## config.mk

```make
export PLATFORM = asap7
export DESIGN_NAME = nibble_serial_adder
export DESIGN_NICKNAME = d
export VERILOG_FILES = /design/src/rtl/nibble_serial_adder.sv
export SDC_FILE = /design/constraint.sdc
export NUM_CORES = 1
export LEC_CHECK = 0
export BUFFER_PORTS_ARGS = -buffer_cell BUFx2_ASAP7_75t_R
export CAP_MARGIN = 10
export CORE_UTILIZATION = 30
export CORNER = WC
export DETAILED_ROUTE_END_ITERATION = 10
export GPL_TIMING_DRIVEN = 0
export PLACE_DENSITY_LB_ADDON = 0.3
export SLEW_MARGIN = 5
export SYNTH_ARGS = -nofsm -noshare
export SYNTH_HDL_FRONTEND = slang
export SYNTH_HIERARCHICAL = 1
export SYNTH_MINIMUM_KEEP_SIZE = 0
export SYNTH_SLANG_ARGS = --single-unit
```

## constraint.sdc

```tcl
# times in ps, capacitances in fF
create_clock -name clk -period 1155 [get_ports clk]
set_clock_uncertainty 10 [all_clocks]
set_input_delay 346.5 -clock clk [delete_from_list [all_inputs] [get_ports clk]]
set_output_delay 346.5 -clock clk [all_outputs]
set_load 0.5 [all_outputs]
```

## src/rtl/nibble_serial_adder.sv

```systemverilog
// Multi-cycle WIDTH-bit adder: one 4-bit ripple_adder processes the operands one
// nibble per clock, least significant first, with the carry held in a register.

module ripple_adder (
  input  logic [3:0] a,
  input  logic [3:0] b,
  input  logic       cin,
  output logic [3:0] s,
  output logic       cout
);

  logic [4:0] c;

  assign c[0] = cin;

  for (genvar k = 0; k < 4; k++) begin : g_fa
    assign s[k]   = a[k] ^ b[k] ^ c[k];
    assign c[k+1] = (a[k] & b[k]) | (c[k] & (a[k] ^ b[k]));
  end

  assign cout = c[4];

endmodule

module nibble_serial_adder #(
  parameter int WIDTH = 16
) (
  input  logic             clk,
  input  logic             rst_n,
  input  logic             in_valid,
  output logic             in_ready,
  input  logic [WIDTH-1:0] a,
  input  logic [WIDTH-1:0] b,
  input  logic             cin,
  output logic             out_valid,
  input  logic             out_ready,
  output logic [WIDTH-1:0] sum,
  output logic             cout,
  output logic             busy
);

  // WIDTH must be a positive multiple of 4.
  localparam int N     = WIDTH / 4;
  localparam int IDX_W = (N > 1) ? $clog2(N) : 1;
  localparam logic [IDX_W-1:0] LAST = IDX_W'(N - 1);

  typedef enum logic [1:0] {
    IDLE = 2'd0,
    ADD  = 2'd1,
    DONE = 2'd2
  } state_t;

  state_t             state_q;
  state_t             state_d;
  logic [WIDTH-1:0]   a_q;
  logic [WIDTH-1:0]   b_q;
  logic               carry_q;
  logic [IDX_W-1:0]   idx_q;
  logic [WIDTH-1:0]   sum_q;
  logic               cout_q;
  logic               out_valid_q;

  logic [3:0]         nib_a;
  logic [3:0]         nib_b;
  logic [3:0]         nib_s;
  logic               nib_cout;
  logic               accept;
  logic               last_nib;

  // Nibble select: explicit mux over constant slices keeps every index in range.
  always_comb begin
    nib_a = 4'd0;
    nib_b = 4'd0;
    for (int k = 0; k < N; k++) begin
      if (idx_q == IDX_W'(k)) begin
        nib_a = a_q[4*k +: 4];
        nib_b = b_q[4*k +: 4];
      end
    end
  end

  ripple_adder u_ripple (
    .a    (nib_a),
    .b    (nib_b),
    .cin  (carry_q),
    .s    (nib_s),
    .cout (nib_cout)
  );

  assign accept   = (state_q == IDLE) && in_valid;
  assign last_nib = (state_q == ADD) && (idx_q == LAST);

  always_comb begin
    state_d = state_q;
    case (state_q)
      IDLE:    if (in_valid)  state_d = ADD;
      ADD:     if (last_nib)  state_d = DONE;
      DONE:    if (out_ready) state_d = IDLE;
      default: state_d = IDLE;
    endcase
  end

  // Operand capture: plain data, no reset needed.
  always_ff @(posedge clk) begin
    if (accept) begin
      a_q <= a;
      b_q <= b;
    end
  end

  // Control state, carry chain and result registers.
  always_ff @(posedge clk or negedge rst_n) begin
    if (!rst_n) begin
      state_q     <= IDLE;
      carry_q     <= 1'b0;
      idx_q       <= '0;
      sum_q       <= '0;
      cout_q      <= 1'b0;
      out_valid_q <= 1'b0;
    end else begin
      state_q <= state_d;
      case (state_q)
        IDLE: begin
          if (in_valid) begin
            carry_q <= cin;
            idx_q   <= '0;
          end
        end
        ADD: begin
          carry_q <= nib_cout;
          for (int k = 0; k < N; k++) begin
            if (idx_q == IDX_W'(k)) sum_q[4*k +: 4] <= nib_s;
          end
          if (last_nib) begin
            cout_q      <= nib_cout;
            out_valid_q <= 1'b1;
          end else begin
            idx_q <= idx_q + IDX_W'(1);
          end
        end
        DONE: begin
          if (out_ready) out_valid_q <= 1'b0;
        end
        default: out_valid_q <= 1'b0;
      endcase
    end
  end

  assign in_ready  = (state_q == IDLE);
  assign busy      = (state_q != IDLE);
  assign out_valid = out_valid_q;
  assign sum       = sum_q;
  assign cout      = cout_q;

endmodule

```

==> results.py, run 1 <==
metrics = {
    "outcome": {
        "outcome": "complete, no violations",
    },
    "synth": {
        "ys_top_cells_by_area": "DFFHQNx1 24%, DFFASRHQNx1 23%, AO21x1 12%",
        "syn-cell-area_um2": 38.6,
        "syn_inst": 282,
        "synth_area_per_cell_um2": 0.137,
        "synth_top_area_share_pct": 24.2,
        "ys_seq_area_share_pct": 46.8,
        "synth_cell_type_count": 27,
        "yosysWarnings": 33,
        "synth-seq-cells": 55,
        "synth_top_area_cell": "DFFHQNx1",
    },
    "clock_tree": {
        "cts_setup_buffers": 0,
        "cts.repair.resized": 0,
        "cts-buffers-inserted": 5,
        "root_buffer": "BUFx4",
        "clkTransAtPathRegs_ps": 44,
        "max-clock-path-buffers": 2,
        "insertion_delay_ps": 85,
        "htreeDepth": 2,
        "cts_tree": "built",
        "clock-sinks": 55,
        "ctsHoldBuffers": 0,
    },
    "route": {
        "ant_nets": 0,
        "drt-vias-per-instance": 5.81,
        "drt_iter0_markers": 73,
        "dr.pass1.iters": 4,
        "dr_total_vias": 2614,
        "drt_wl_total_um": 766,
        "routedWlPerCell_um": 1.70,
        "post-route-drc-count": 0,
    },
    "global_route": {
        "grt_pass1_wl_um": 1230,
        "grt_max_degree": 24,
        "grt_pass1_vias": 2644,
        "grtUsageTotal_pct": 5.34,
        "grt_overflow_total": 0,
    },
    "placement": {
        "gp_congestion": 0.552,
        "post_dp_cell_area_um2": 46.0,
        "hpwl_um": 603,
        "port_buffers": 56,
    },
    "die": {
        "pin_count": 57,
        "die_x_um": 13.3,
        "core_um2": 125,
        "start_util_pct": 30.9,
        "fp.dieH_um": 13.3,
        "rows": 41,
        "fp.dieArea_um2": 178,
    },
    "timing": {
        "timing.setup.tns_ps": 0,
        "hold_viol": 0,
        "relSlewSlack_pct": 52.7,
        "max_freq_mhz": 1310,
        "tightest_slew_ps": 151,
        "setup_viol": 0,
        "drv_slew": 0,
        "rsz0062_at_grt": "no",
        "period_share_pct": 66.2,
        "fin_crit_ps": 765,
    },
    "setup_path": {
        "path_buf_inv": 6,
        "cp.arrival_ps": 819,
        "r2r_slack_ps": 390,
        "r2r_end": "sum[3]",
        "endpoint_kind": "register",
        "cp-start-kind": "register",
        "r2r_cells": 14,
        "critPathKind": "register to register",
        "crit_path_max_incr_delay_ps": 102,
        "crit_required_ps": 1209,
        "slowest_stage": "DFFASRHQNx1",
        "path_delay_family": "adder cells",
        "r2r_start": "idx_q[0]",
        "crit_fanout": 10,
        "crit_chain": "INVx1 -> BUFx2 -> OA211x2 -> AO21x1 -> FAx1 -> INVx3 -> FAx1 -> INVx3 -> FAx1 -> INVx3 -> FAx1 -> INVx3 -> AND5x1 -> AO21x1",
        "critPathLaunch": "idx_q[0]",
    },
    "cells_and_area": {
        "final_area_um2": 46.8,
        "area_growth_pct": 21.2,
        "fill_cells": 668,
        "post_route_cells_drive_above_1_share_pct": 33.4,
        "n_antenna_cell": 0,
        "final_nets": 408,
        "mostFrequentLayoutCell": "BUFx2",
        "final_cell_mix": "65 x BUFx2, 52 x AO21x1, 33 x NOR2x1",
    },
    "min_path": {
        "whs_path_depth": 1,
        "min-delay-path-class": "register to register",
        "min_to": "out_valid",
        "min_from": "out_valid",
    },
    "flow_run": {
        "maxCapViolCount": 0,
    },
}
## per-stage QoR
step | std cells | hold slack [ps] | setup slack, ps | util (%)
global route | 450 | 81.5 | 369 | 37.4
detailed placement | 442 | 77.1 | 395 | 36.8
floorplan | 304 | 69.7 | 451 | -
finish | 450 | 73.5 | 390 | 37.4
global placement | 442 | 73.3 | 398 | 36.8
CTS | 450 | 76.3 | 394 | 37.4
## cells by family after synthesis
logic type | after synthesis | synth area share [%]
compound gates | 82 | 20.5
fa+ha+maj | 4 | 2.12
buf+inv | 61 | 11.3
flops | 55 | 46.8
other cells | 1 | 0.113
simple gates | 79 | 19.2
## Yosys cell counts
master,count
NAND2x1,10
BUFx6f,2
OR3x1,3
DFFHQNx1,32
FAx1,4
TIEHIx1,1
OA211x2,8
OR5x1,8
BUFx12f,3
AND5x1,4
INVx2,3
DFFASRHQNx1,23
NOR2x1,33
OR2x2,8
AO22x1,1
AO21x1,52
OAI21x1,9
AOI21x1,1
OR4x1,3
OA21x2,11
BUFx2,8
INVx1,30
AND4x1,8
BUFx3,7
INVx3,8
AND3x1,1
AND2x2,1
## state kept, by name (all words and copies together), names as in the netlist
| name | count |
|---|---|
| b_q | 16 |
| state_q | 2 |
| a_q | 16 |
| sum | 16 |
| idx_q | 2 |
| carry_q | 1 |
| cout | 1 |
| out_valid | 1 |
## layout make-up
| class | count | area (µm²) | share of cell area (%) |
|---|---|---|---|
| well taps | 82 | 2.39 | 5.11 |
| clock buffers | 6 | 0.583 | 1.25 |
| plain buffers | 20 | 2.27 | 4.86 |
| flip-flops and latches | 55 | 18.1 | 38.6 |
| inverters | 41 | 2.07 | 4.43 |
| tie cells | 23 | 1.01 | 2.15 |
| repair buffers | 56 | 4.08 | 8.73 |
| multi-input cells | 165 | 16.1 | 34.5 |
| clock inverters | 2 | 0.175 | 0.374 |
## worst max path at each step
stage | depth (start not counted) | to
floorplan | 15 | sum[3]
global placement | 14 | sum[3]
detailed placement | 14 | sum[3]
CTS | 14 | sum[3]
global route | 14 | sum[3]
finish | 14 | sum[3]
## metal layers
metal  global-route usage [%]  wire [µm]  up-vias
M7                          0          0        -
M6                          0          0        0
M5                       2.04         39        0
M4                       1.86         62       35
M3                       10.5        355      143
M2                       11.7        308     1361
M1                          -          -     1075
Power of run 1 is not shown: default switching activity piles up to over one toggle a cycle in this logic, so the estimate is an artifact.
==> inputs of run 2 (changes only) <==
Settings changed: ABC_AREA set to 1.
Clock period 1155 ps to 730 ps, I/O delays scaled along.
==> run 2 against run 1 <==
Effect of this change:
- register-to-register slack worse by 370 ps
- first-iteration DRC count decreased by 22%
- global-route usage is 0.49 points lower
- highest routed layer unchanged
==> results.py, run 2 <==
metrics = {
    "outcome": {
        "outcome": "complete, no violations",
    },
    "setup_path": {
        "critPathKind": "register to register",
        "endpoint_kind": "register",
        "crit_fanout": 10,
        "cp.arrival_ps": 753,
        "r2r_slack_ps": 25,
        "r2r_end": "sum[3]",
        "r2r_cells": 16,
        "r2r_start": "idx_q[0]",
        "cp-start-kind": "register",
        "crit_required_ps": 778,
    },
    "cells_and_area": {
        "seqCellArea_um2": 18.1,
        "fill_cells": 682,
        "final_nets": 447,
        "mostFrequentLayoutCell": "BUFx2",
        "final_util_pct": 37.8,
        "multiInputGateArea_um2": 19.1,
        "final_area_um2": 52.1,
        "area_growth_pct": 21.9,
        "final_cell_mix": "69 x BUFx2, 58 x INVx1, 36 x NAND2x1",
        "n_antenna_cell": 0,
        "stdcell_count": 493,
        "post_route_cells_drive_above_1_share_pct": 27.5,
    },
    "die": {
        "core_um2": 138,
        "die_x_um": 13.9,
        "rows": 43,
        "pin_count": 57,
        "start_util_pct": 31.0,
        "fp.dieH_um": 13.9,
        "fp.dieArea_um2": 194,
    },
    "route": {
        "routedWlPerCell_um": 1.49,
        "ant_nets": 0,
        "drt_wl_total_um": 733,
        "drt-vias-per-instance": 5.28,
        "drt_iter0_markers": 57,
        "post-route-drc-count": 0,
        "dr_total_vias": 2601,
        "dr.pass1.iters": 3,
    },
    "global_route": {
        "grt_max_degree": 24,
        "grtUsageTotal_pct": 4.85,
        "grt_pass1_vias": 2550,
        "grt_pass1_wl_um": 1210,
        "grt_overflow_total": 0,
    },
    "placement": {
        "port_buffers": 56,
        "gp_congestion": 0.530,
        "hpwl_um": 596,
        "dpl_worst_slack_ps": -25.1,
        "place_inst": 472,
        "post_dp_cell_area_um2": 50.3,
    },
    "clock_tree": {
        "cts-buffers-inserted": 5,
        "max-clock-path-buffers": 2,
        "insertion_delay_ps": 84,
        "clkTransAtPathRegs_ps": 43,
        "cts.repair.resized": 0,
        "cts_tree": "built",
        "root_buffer": "BUFx4",
        "htreeDepth": 2,
        "clock-sinks": 55,
    },
    "timing": {
        "setup_slack_ps": 25.1,
        "tightest_slew_ps": 156,
        "period_share_pct": 96.6,
        "max_freq_mhz": 1420,
        "fin_crit_ps": 705,
        "drv_slew": 0,
        "setup_viol": 0,
        "hold_viol": 0,
        "relSlewSlack_pct": 51.3,
        "rsz0062_at_grt": "yes",
    },
    "min_path": {
        "min-delay-path-class": "register to register",
        "whs_path_depth": 1,
        "min_to": "a_q[0]",
        "min_from": "a_q[0]",
    },
    "synth": {
        "synth_area_per_cell_um2": 0.139,
        "syn_inst": 308,
        "synth.most_common_cell": "INVx1",
        "ys_seq_area_share_pct": 42.2,
        "synth_top_area_cell": "DFFHQNx1",
        "synth-seq-cells": 55,
        "synth_commonest_cells": "58 x INVx1, 36 x NAND2x1, 34 x AOI21x1, 33 x NOR2x1, 32 x DFFHQNx1",
        "yosysWarnings": 33,
        "synth_cell_type_count": 24,
        "synth_flop_cell": "DFFHQNx1",
        "ys_top_cells_by_area": "DFFHQNx1 22%, DFFASRHQNx1 20%, AOI21x1 9.3%",
        "synth_top_area_share_pct": 21.8,
        "syn-cell-area_um2": 42.7,
        "async_reset_ff_share_pct": 41.8,
    },
    "flow_run": {
        "maxCapViolCount": 0,
    },
}
## run 2: how the worst max path moves through the flow
stage	endpoint	slack (ps)	cells past startpoint	from
6_report	sum[3]	25	16	idx_q[0]
3_5_place_dp	sum[15]	-25	15	idx_q[1]
3_3_place_gp	sum[15]	-15	15	idx_q[1]
4_1_cts	sum[3]	11	16	idx_q[0]
2_1_floorplan	sum[3]	22	15	idx_q[1]
5_1_grt	sum[3]	-2	16	idx_q[0]
## run 2: metrics by stage
stage               setup TNS [ps]  hold slack (ps)
floorplan                        0             65.6
global placement             -50.8             67.5
detailed placement           -94.4             68.5
CTS                              0             68.6
global route                 -2.10             70.4
finish                           0             67.2
## run 2: timing repair
item                                    4_1_cts  5_1_grt
endpoints found under the setup margin        4        4
setup buffers                                 1       13
hold buffers                                  0        0
pin swaps                                     0        6
endpoints found under the hold margin         0        0
## run 2: kinds of logic after synthesis
family	after synthesis	share of synthesized area (%)
and+or+nand+nor	96	24.0
buffers and inverters	84	12.9
AOI/OAI and AO/OA	68	18.8
DFF	55	42.2
adders and majority gates	4	1.91
other	1	0.102
## run 2: area by class of cell
cell class / instances / share of cell area, %
tap: 86 / 4.82
buffer: 16 / 4.31
tie: 23 / 1.93
inverter: 67 / 6.13
timing repair buffer: 70 / 9.97
multi-input combinational: 168 / 36.7
sequential: 55 / 34.7
clock buffer: 7 / 1.34
clock inverter: 1 / 0.140
## run 2: critical path, cell delays in order (launching register included)
cell and delay [ps]:
DFFASRHQNx1 99, BUFx6f 37, INVx1 21, NOR2x2 25, BUFx6f 40, AOI22x1 26, NAND2x1 24, FAx1 51
INVx3 22, FAx1 47, INVx3 21, FAx1 48, INVx3 21, FAx1 100, INVx3 41, NAND3x1 22
NAND2x1 21
## run 2: routing by layer
metal / global-route usage (%) / routed length (µm)
M2: 11.2 / 305
M3: 9.21 / 338
M4: 1.97 / 61
M5: 1.37 / 27
M6: 0 / 0
M7: 0 / 0
Power of run 2 is left out for the same reason.
==> inputs of run 3 (changes only) <==
Settings changed: REMOVE_ABC_BUFFERS set to 1.
==> run 3 against run 2 <==
Effect of this change:
- maximum frequency increased by 1.9%
- critical path depth is 1 lower
- final area fell by 0.90%
- critical path type unchanged
- utilization fell by 0.34 points
- die area unchanged
- final cell count is 0.61% lower
- register-to-register slack improved by 13 ps
- sequential share of layout area up 0.31 points
- clock-buffer cell count increased by 1
- highest routed layer unchanged
- wire length shrank 4.0%
- non-clock buffer count decreased by 3
==> results.py, run 3 (same netlist as run 2, synthesis figures left out) <==
metrics = {
    "cells_and_area": {
        "stdcell_count": 490,
        "mostFrequentLayoutCell": "BUFx2",
        "final_util_pct": 37.4,
        "fill_cells": 712,
        "seqCellArea_um2": 18.1,
        "final_nets": 444,
        "post_route_cells_drive_above_1_share_pct": 27.2,
        "area_growth_pct": 20.8,
        "final_cell_mix": "77 x BUFx2, 57 x INVx1, 36 x NAND2x1",
        "multiInputGateArea_um2": 19.1,
        "n_antenna_cell": 0,
    },
    "flow_run": {
        "maxCapViolCount": 0,
    },
    "min_path": {
        "min-delay-path-class": "register to register",
        "whs_path_depth": 1,
        "min_from": "a_q[14]",
    },
    "route": {
        "routedWlPerCell_um": 1.44,
        "post-route-drc-count": 0,
        "drt-vias-per-instance": 5.25,
        "drt_wl_total_um": 704,
        "ant_nets": 0,
        "drt_iter0_markers": 40,
        "dr_total_vias": 2572,
        "dr.pass1.iters": 3,
    },
    "die": {
        "fp.dieH_um": 13.9,
        "start_util_pct": 31.0,
        "rows": 43,
        "die_x_um": 13.9,
        "pin_count": 57,
        "fp.dieArea_um2": 194,
        "core_um2": 138,
    },
    "timing": {
        "hold_viol": 0,
        "tightest_slew_ps": 279,
        "timing.setup.tns_ps": 0,
        "drv_slew": 0,
        "rsz0062_at_grt": "no",
        "setup_viol": 0,
        "max_freq_mhz": 1450,
        "relSlewSlack_pct": 12.9,
        "period_share_pct": 94.7,
        "fin_crit_ps": 692,
    },
    "placement": {
        "place_inst": 459,
        "gp_congestion": 0.497,
        "port_buffers": 56,
        "hpwl_um": 520,
    },
    "clock_tree": {
        "insertion_delay_ps": 87,
        "clkTransAtPathRegs_ps": 44,
        "cts-buffers-inserted": 5,
        "root_buffer": "BUFx4",
        "htreeDepth": 2,
        "ctsHoldBuffers": 0,
        "clock-sinks": 55,
        "max-clock-path-buffers": 2,
        "cts_tree": "built",
    },
    "setup_path": {
        "cp-start-kind": "register",
        "r2r_cells": 15,
        "crit_fanout": 5,
        "endpoint_kind": "register",
        "crit_required_ps": 777,
        "cp.arrival_ps": 739,
        "critPathKind": "register to register",
        "r2r_start": "idx_q[0]",
        "critPathLaunch": "idx_q[0]",
    },
    "global_route": {
        "grt_overflow_total": 0,
        "grt_max_degree": 34,
        "grt_pass1_vias": 2535,
        "grtUsageTotal_pct": 4.69,
        "grt_pass1_wl_um": 1150,
    },
    "outcome": {
        "outcome": "complete, no violations",
    },
}
-- run 3: changes by cell type in the layout (fill, tap and decap cells not counted), sizes merged --
cell  change
BUF       -2
INV       -1
-- run 3: final timing paths --
kind / to / slack (ps)
min: a_q[14] / 67
min reg2reg: a_q[14] / 67
max in group asynchronous: sum[5] / 528
min in group asynchronous: out_valid / 138
max reg2reg: sum[3] / 38
max: sum[3] / 38
-- run 3: routing by layer --
metal	track usage [%]	vias up	routed length, µm
M1	-	1100	-
M2	10.2	1346	284
M3	8.62	94	322
M4	2.20	32	57
M5	2.12	0	39
M6	0	0	0
M7	0	-	0
-- run 3: repair_timing --
item                                    4_1_cts  5_1_grt
gates cloned                                  0        0
pin swaps                                     4       11
endpoints found under the setup margin        9        4
setup buffers                                12       11
gates resized for setup                       0        2
-- run 3: area by class of cell --
cell class	instances	share of cell area [%]
multi-input cells	168	37.1
inverters	67	6.21
repair buffers	83	13.1
tie cells	23	1.95
flip-flops and latches	55	35.0
well taps	86	4.86
clock buffers	8	1.81
-- run 3: critical path, stage by stage, from the launching register on --
cell and delay [ps]:
DFFASRHQNx1 99, BUFx6f 37, INVx1 22, NOR2x2 29
AOI22x1 28, NAND2x1 24, FAx1 55, INVx3 23
FAx1 50, INVx3 21, FAx1 50, INVx3 20
FAx1 102, INVx3 41, NAND3x1 23, NAND2x1 26
-- run 3: per-stage QoR --
step / hold WS, ps / cell area [µm²] / worst slack, ps
2_1_floorplan: 65.6 / 41.4 / 5.00
3_3_place_gp: 67.9 / 48.0 / -77.5
3_5_place_dp: 68.3 / 48.9 / -79.3
4_1_cts: 68.3 / 50.8 / 2.24
5_1_grt: 70.4 / 51.6 / 0.541
6_report: 67.3 / 51.6 / 38.5
Power of run 3 is left out for the same reason.
